File: src/rtl/fu_arbiter.sv
// Two-requester arbiter for a shared combinational function unit: grant in IDLE,
// one EXEC cycle, then hold the response in RESP until RSP_READY (3 cycles/op best case).
module fu_arbiter #(
   parameter int DW = 8
) (
   input  logic          CLK,
   input  logic          RST_N,
   input  logic          REQ0_VALID,
   output logic          REQ0_READY,
   input  logic [4:0]    REQ0_FS,
   input  logic [DW-1:0] REQ0_A,
   input  logic [DW-1:0] REQ0_B,
   input  logic          REQ1_VALID,
   output logic          REQ1_READY,
   input  logic [4:0]    REQ1_FS,
   input  logic [DW-1:0] REQ1_A,
   input  logic [DW-1:0] REQ1_B,
   output logic [4:0]    FU_FS,
   output logic [DW-1:0] FU_A,
   output logic [DW-1:0] FU_B,
   input  logic [DW-1:0] FU_F,
   input  logic          FU_V,
   input  logic          FU_C,
   input  logic          FU_N,
   input  logic          FU_Z,
   output logic          RSP_VALID,
   input  logic          RSP_READY,
   output logic          RSP_ID,
   output logic [DW-1:0] RSP_F,
   output logic [3:0]    RSP_FLAGS,
   output logic          RSP_ERR,
   output logic          BUSY,
   output logic [7:0]    OP_CNT
);

   typedef enum logic [1:0] {IDLE, EXEC, RESP} state_t;

   state_t        state_q, state_d;
   logic          pri_q, pri_d;
   logic          id_q, id_d;
   logic [4:0]    fs_q, fs_d;
   logic [DW-1:0] a_q, a_d;
   logic [DW-1:0] b_q, b_d;
   logic          rsp_id_q, rsp_id_d;
   logic [DW-1:0] rsp_f_q, rsp_f_d;
   logic [3:0]    rsp_flags_q, rsp_flags_d;
   logic          rsp_err_q, rsp_err_d;
   logic [7:0]    op_cnt_q, op_cnt_d;
   logic          gnt0, gnt1;
   logic          fs_legal;

   always_comb begin
      fs_legal = (fs_q <= 5'd8) || (fs_q == 5'd10) || (fs_q == 5'd12) ||
                 (fs_q == 5'd14) || (fs_q == 5'd16) || (fs_q == 5'd20) ||
                 (fs_q == 5'd24);
   end

   always_comb begin
      state_d     = state_q;
      pri_d       = pri_q;
      id_d        = id_q;
      fs_d        = fs_q;
      a_d         = a_q;
      b_d         = b_q;
      rsp_id_d    = rsp_id_q;
      rsp_f_d     = rsp_f_q;
      rsp_flags_d = rsp_flags_q;
      rsp_err_d   = rsp_err_q;
      op_cnt_d    = op_cnt_q;
      gnt0        = 1'b0;
      gnt1        = 1'b0;

      case (state_q)
         IDLE: begin
            // Gated by RST_N so no requester sees an accept while reset is held.
            if (RST_N) begin
               gnt0 = REQ0_VALID && (!REQ1_VALID || !pri_q);
               gnt1 = REQ1_VALID && (!REQ0_VALID || pri_q);
            end
            if (gnt0) begin
               id_d    = 1'b0;
               fs_d    = REQ0_FS;
               a_d     = REQ0_A;
               b_d     = REQ0_B;
               state_d = EXEC;
            end else if (gnt1) begin
               id_d    = 1'b1;
               fs_d    = REQ1_FS;
               a_d     = REQ1_A;
               b_d     = REQ1_B;
               state_d = EXEC;
            end
         end
         EXEC: begin
            rsp_id_d = id_q;
            if (fs_legal) begin
               rsp_f_d     = FU_F;
               rsp_flags_d = {FU_V, FU_C, FU_N, FU_Z};
               rsp_err_d   = 1'b0;
            end else begin
               rsp_f_d     = '0;
               rsp_flags_d = 4'b0000;
               rsp_err_d   = 1'b1;
            end
            state_d = RESP;
         end
         RESP: begin
            if (RSP_READY) begin
               pri_d    = ~rsp_id_q;
               op_cnt_d = op_cnt_q + 8'd1;
               state_d  = IDLE;
            end
         end
         default: state_d = IDLE;
      endcase
   end

   always_ff @(posedge CLK) begin
      if (!RST_N) begin
         state_q     <= IDLE;
         pri_q       <= 1'b0;
         id_q        <= 1'b0;
         fs_q        <= '0;
         a_q         <= '0;
         b_q         <= '0;
         rsp_id_q    <= 1'b0;
         rsp_f_q     <= '0;
         rsp_flags_q <= '0;
         rsp_err_q   <= 1'b0;
         op_cnt_q    <= '0;
      end else begin
         state_q     <= state_d;
         pri_q       <= pri_d;
         id_q        <= id_d;
         fs_q        <= fs_d;
         a_q         <= a_d;
         b_q         <= b_d;
         rsp_id_q    <= rsp_id_d;
         rsp_f_q     <= rsp_f_d;
         rsp_flags_q <= rsp_flags_d;
         rsp_err_q   <= rsp_err_d;
         op_cnt_q    <= op_cnt_d;
      end
   end

   assign REQ0_READY = gnt0;
   assign REQ1_READY = gnt1;
   assign FU_FS      = fs_q;
   assign FU_A       = a_q;
   assign FU_B       = b_q;
   assign RSP_VALID  = (state_q == RESP);
   assign RSP_ID     = rsp_id_q;
   assign RSP_F      = rsp_f_q;
   assign RSP_FLAGS  = rsp_flags_q;
   assign RSP_ERR    = rsp_err_q;
   assign BUSY       = (state_q != IDLE);
   assign OP_CNT     = op_cnt_q;

endmodule

File: config.mk
export PLATFORM = asap7
export DESIGN_NAME = fu_arbiter
export DESIGN_NICKNAME = d
export VERILOG_FILES = /design/src/rtl/fu_arbiter.sv
export SDC_FILE = /design/constraint.sdc
export NUM_CORES = 1
export LEC_CHECK = 0
export BUFFER_PORTS_ARGS = -buffer_cell BUFx4_ASAP7_75t_R
export CAP_MARGIN = 20
export CORE_UTILIZATION = 40
export CORNER = BC
export CTS_CLUSTER_SIZE = 40
export DETAILED_ROUTE_END_ITERATION = 6
export PLACE_DENSITY_LB_ADDON = 0.08
export SLEW_MARGIN = 20
export SYNTH_ARGS = -nofsm -noshare
export SYNTH_HDL_FRONTEND = slang
export SYNTH_SLANG_ARGS = --single-unit
File: constraint.sdc
# times in ps, capacitances in fF
create_clock -name CLK -period 270 [get_ports CLK]
set_input_delay 0 -clock CLK [delete_from_list [all_inputs] [get_ports CLK]]
set_output_delay 0 -clock CLK [all_outputs]
set_load 1 [all_outputs]
==> out/results.txt, run 1 <==
fraction of layout cells with a size suffix above 1 - 64.3%
number of max-cap violations - 0
TNS Setup - 0 ps
Inst Count DP - 415
largest net degree at the start of global routing - 51
Hold Vio Cnt, Final - 0
Die Width - 11.0 microns
ANT cells - 0
synthesized flop and latch total - 47
Synth Warn # - 1
Worst-Skew Late Latency - 41 ps
via density per instance - 5.67
crit start category - flop
Worst Max-Slew Pin Slew - 109 ps
Crit Path Max Fanout - 22
DRT antenna net count - 0
Routed WL - 773 microns
GRT Residual Overflow - 0
Inserted Clock Buffers - 5
unrepaired setup endpoints after global routing - false
Syn Nets - 322
GRT Util Overall - 7.75%
Leakage - 31.7 nW
NumNets Final - 501
CTS tree - done
gp weighted congestion - 0.522
slowest stage cell on the critical path - OA211x2
crit path from - state_q[1]
Hold WS - 1.47 ps
Worst Path Required - 304 ps
final worst slack - 40.3 ps
Post-Syn Instances - 263
commonest cells after routing, fill and taps aside - BUFx4 (105), BUFx2 (91), INVx1 (51)
IO Port Bufs - 105
Max Buffers Root-to-Sink - 2
Initial DRC Count - 86
Placed Instance Area - 43.3 sq um
drt drc - 0
# setup viols final - 0
sequential area share after synthesis - 42.5%
1st-pass router iterations - 4
crit-path cells - OA211x2 -> NAND2x2 -> AO21x1 -> OA21x2 -> BUFx2
Mapped Area - 32.3 sq um
total power - 0.665 mW
Peak VDD IR - 3.86 mV
fmax - 4.35 GHz
ratio of total power to cell area - 13300 nW/um^2
Worst slew margin - 65.9%
Setup CP Type - reg -> reg
count of final max-slew check failures - 0
DR WL/cell - 1.52 microns
most common cell after layout, fill and taps aside - BUFx4
post-synthesis area per instance - 0.123 sq um
clock sinks - 47
vias in the first global route - 2730
Area Growth Syn to Fin - 55.7%
CP endpoint kind - flop
Finished Layout Cells - 507
Min-Delay Path Class - in -> reg
clock slew seen by the registers of the worst setup and hold paths - 30 ps
post-placement setup slack - 53.4 ps
slowest stage delay, CP - 63 ps
wire length of the first global-routing pass - 1.22 mm
CP arrival - 264 ps
Min-Delay Path Depth - 4
die area - 121 sq um
Final HPWL DP - 514 microns
die extent in y - 11.0 microns
reg2reg start - state_q[1]
core outline area - 77.0 sq um
Cell variety after synth - 26
post_cts resized - 0
Worst R2R Path Depth - 5
Finished Core Util - 65.2%
H-Tree Depth - 2
# rows - 32
Initial Utilization - 41.9%
I/O Pins - 106
status - finished, final reports clean
Final Critical Period - 230 ps
worst hold start - REQ0_FS[3]
DR vias - 2873
design area - 50.2 sq um
Clock Tree Root - BUFx2
Worst Skew - 3.19 ps
fin crit share - 85.1%
==> power by group <==
part | total [mW] | switching [mW] | leakage [nW] | internal (mW)
combinational | 0.219 | 0.0767 | 23.6 | 0.143
clock | 0.143 | 0.0832 | 0.533 | 0.0597
sequential | 0.303 | 0.0101 | 7.60 | 0.293
total | 0.665 | 0.170 | 31.7 | 0.495
==> path summary, 6_finish.rpt <==
kind | end | slack [ps]
max | FU_FS[1] | 40
min reg2reg | RSP_ERR | 43
max reg2reg | FU_FS[1] | 40
min | FU_FS[3] | 1
==> critical path: cells and delay by family, from the launching register on <==
family / cells / cell delay, ps
DFF: 1 / 59
and+or+nand+nor: 1 / 47
AOI/OAI and AO/OA: 3 / 99
buffers and inverters: 1 / 12
==> kinds of logic after synthesis <==
family,after synthesis,share of synthesized area (%)
buffers and inverters,69,11.7
AND/OR/NAND/NOR,51,14.4
XOR/XNOR,1,0.497
flip-flops,47,42.5
AO/OA/AOI/OAI,95,30.9
==> layout make-up <==
type                       count  area [sq um]
fill                         423          26.8
inverter                      52          2.29
timing repair buffer         189          16.8
sequential                    47          13.7
multi-input combinational    147          14.8
clock buffer                   8         0.744
tap                           64          1.87
==> synth_stat cells (all sizes together) <==
master   n  share of area [%]
OA211    6                2.2
AO21    26                7.1
AOI21    1               0.36
OAI21    3                1.1
AND4     3               0.95
DFFHQN  47                 42
AOI211   1               0.54
NAND2    5                1.5
AO31     1               0.72
OR3      4                1.1
OR2      2               0.54
BUF     17                4.6
OR4      3               0.95
AND2    30                8.1
OA31     1               0.68
AND5     1               0.36
INV     52                7.1
XNOR2    1               0.50
AO32    12                4.3
OA21    44                 14
AND3     3               0.81
==> layer usage <==
metal / up-vias / track usage, % / part of all wire (%) / routed length (microns)
M1: 1227 / - / - / -
M2: 1425 / 16.1 / 37 / 289
M3: 161 / 13.9 / 45 / 349
M4: 60 / 4.76 / 11 / 86
M5: 0 / 3.57 / 6.1 / 47
M6: 0 / 0 / 0 / 0
M7: - / 0 / 0 / 0
==> sequential cells by signal, summed over array words and instances, names as in the netlist <==
| register | count |
|---|---|
| FU_A | 8 |
| FU_B | 8 |
| FU_FS | 5 |
| OP_CNT | 8 |
| RSP_ERR | 1 |
| RSP_F | 8 |
| RSP_FLAGS | 4 |
| RSP_ID | 1 |
| id_q | 1 |
| pri_q | 1 |
| state_q | 2 |
==> timing repair <==
| action | 4_1_cts | 5_1_grt |
|---|---|---|
| setup buffers | 0 | 0 |
| hold buffers | 74 | 10 |
| endpoints found under the hold margin | 36 | 10 |
Note: power is estimated with default switching activity, not from simulation.
==> inputs of run 2 (changes only) <==
--- a/config.mk
+++ b/config.mk
@@ -5,6 +5,7 @@
 export SDC_FILE = /design/constraint.sdc
 export NUM_CORES = 1
 export LEC_CHECK = 0
+export ABC_AREA = 1
 export BUFFER_PORTS_ARGS = -buffer_cell BUFx4_ASAP7_75t_R
 export CAP_MARGIN = 20
 export CORE_UTILIZATION = 40
==> out/results.txt, run 2 <==
status - finished, final reports clean
Cell variety after synth - 21 (-19%)
sequential area share after synthesis - 33.7% (-8.8 points)
commonest cells after routing, fill and taps aside - BUFx4 (105), BUFx2 (82), INVx1 (72)
clock sinks - 47 (unchanged)
NumNets Final - 571 (+14%)
most common cell after layout, fill and taps aside - BUFx4
Max Buffers Root-to-Sink - 2 (unchanged)
Placed Instance Area - 52.3 sq um (+21%)
CP endpoint kind - output port
die area - 146 sq um (+21%)
Setup CP Type - reg -> out
Final HPWL DP - 588 microns (+14%)
count of final max-slew check failures - 0 (unchanged)
I/O Pins - 106 (unchanged)
DR vias - 3098 (+7.8%)
GRT Residual Overflow - 0 (unchanged)
crit start category - flop
Worst slew margin - 59.8% (-6.1 points)
fraction of layout cells with a size suffix above 1 - 49.2% (-15 points)
Routed WL - 787 microns (+1.8%)
largest net degree at the start of global routing - 44 (-14%)
register area - 13.7 sq um (unchanged)
DRT antenna net count - 0 (unchanged)
Syn Nets - 394 (+22%)
TNS Setup - 0 ps (unchanged)
M2 WL - 286 microns (-1.0%)
core outline area - 100 sq um (+30%)
Synth Warn # - 1 (unchanged)
Leakage - 35.0 nW (+10%)
Post-synth ARST share - 0% (unchanged)
most frequent cells after synthesis - INVx1 (72), DFFHQNx1 (47), NOR2x2 (41)
CTS tree - done
drt drc - 0 (unchanged)
CP arrival - 206 ps (-58 ps)
Hold WS - 1.61 ps (+0.138 ps)
IO Port Bufs - 105 (unchanged)
Inserted Clock Buffers - 5 (unchanged)
Fillers - 595 (+41%)
post-synthesis area per instance - 0.121 sq um (-1.0%)
Crit Path Max Fanout - 43 (+95%)
Worst-Skew Late Latency - 41 ps (about the same)
1st-pass router iterations - 3 (-1)
main flop type after synthesis - DFFHQNx1
Peak VDD IR - 3.63 mV (-6.0%)
ratio of total power to cell area - 12200 nW/um^2 (-8.1%)
flop2flop setup slack - 67 ps (+27 ps)
design area - 58.6 sq um (+17%)
Worst Path Required - 270 ps (-34 ps)
Final Critical Period - 206 ps (-23.5 ps)
Area Growth Syn to Fin - 44.1%
fmax - 4.85 GHz (+11%)
vias in the first global route - 3202 (+17%)
GRT Util Overall - 6.94% (-0.81 points)
Finished Core Util - 58.4% (-6.8 points)
unrepaired setup endpoints after global routing - false
ANT cells - 0 (unchanged)
multi-input combinational cell area - 21.8 sq um (+48%)
Synth area leader - DFFHQNx1
clock slew seen by the registers of the worst setup and hold paths - 32 ps (about the same)
Worst Max-Slew Pin Slew - 129 ps (+19.6 ps)
Inst Count DP - 502 (+21%)
# rows - 37 (+16%)
Post-Syn Instances - 335 (+27%)
top post-synthesis cells by area - DFFHQNx1 (34%), NOR2x2 (15%), NOR2x1 (8.4%)
Mapped Area - 40.7 sq um (+26%)
synthesized flop and latch total - 47 (unchanged)
DR WL/cell - 1.34 microns (-12%)
via density per instance - 5.29 (-6.7%)
wire length of the first global-routing pass - 1.35 mm (+11%)
fin crit share - 76.4% (-8.7 points)
Initial DRC Count - 35 (-59%)
gp weighted congestion - 0.514 (-1.4%)
number of max-cap violations - 0 (unchanged)
Die Width - 12.1 microns (+10%)
Min-Delay Path Class - in -> reg
Worst Skew - 3.29 ps (+0.0958 ps)
die extent in y - 12.1 microns (+10%)
Clock Tree Root - BUFx2
# setup viols final - 0 (unchanged)
top-area cell type share of the netlist area - 33.7% (-8.8 points)
H-Tree Depth - 2 (unchanged)
Initial Utilization - 40.5% (-1.4 points)
M4 routed WL - 77 microns (-10%)
most numerous cell in the Yosys netlist - INVx1
wire length on M3 - 381 microns (+9.2%)
Hold Vio Cnt, Final - 0 (unchanged)
Finished Layout Cells - 586 (+16%)
[run 2: cell types whose count changed after synthesis, sizes merged, moves of 13 or more]
cell,change
AND2,-24
OAI21,+19
OA21,-39
NOR2,+80
NAND3,+15
INV,+23
AOI21,+13
[run 2: per-stage QoR]
stage	setup WS, ps	power [mW]
after global placement	83.3	0.553
after floorplan	99.2	0.481
after detailed placement	76.8	0.554
final	63.8	0.714
after CTS	47.5	0.716
after global routing	50.2	0.739
[run 2: worst max-delay path: stages (launching register included)]
cell and delay (ps):
DFFHQNx1 47, NOR2x1 15, NOR2x2 10, BUFx3 37, AND2x2 34, BUFx4 19
[run 2: final timing paths]
check,start,to,cells past startpoint
max reg2reg,pri_q,FU_FS[1],8
min reg2reg,RSP_ID,pri_q,2
max,pri_q,REQ0_READY,5
min,REQ1_A[2],FU_A[2],6
[run 2: routing by layer]
layer / up-vias / part of all wire, % / GRT usage, %
M7: - / 0 / 0
M6: 0 / 0 / 0
M5: 0 / 5.2 / 2.49
M4: 53 / 9.8 / 3.54
M3: 144 / 48 / 14.2
M2: 1536 / 36 / 13.7
M1: 1365 / - / -
[run 2: cells by family after synthesis]
kind of cell / after synthesis / share of synthesized area [%]
buf+inv: 93 / 12.6
flops: 47 / 33.7
compound gates: 81 / 20.5
simple gates: 114 / 33.2
[run 2: cell type report]
type	count	share of cell area (%)
multi-input cells	195	37.3
clock buffers	7	1.22
flip-flops and latches	47	23.4
inverters	75	5.70
well taps	74	3.68
repair buffers	188	28.8
[run 2: repair_timing]
item / CTS / global route
hold endpoints to repair: 38 / 6
endpoints found under the setup margin: 0 / 0
resized for setup: 0 / 0
hold buffers: 69 / 8
setup buffers: 0 / 0
[run 2: power by group]
part / total [mW] / internal [mW] / leakage (nW) / switching (mW)
logic: 0.264 / 0.138 / 26.8 / 0.126
registers: 0.304 / 0.294 / 7.66 / 0.0104
clock network: 0.145 / 0.0594 / 0.533 / 0.0861
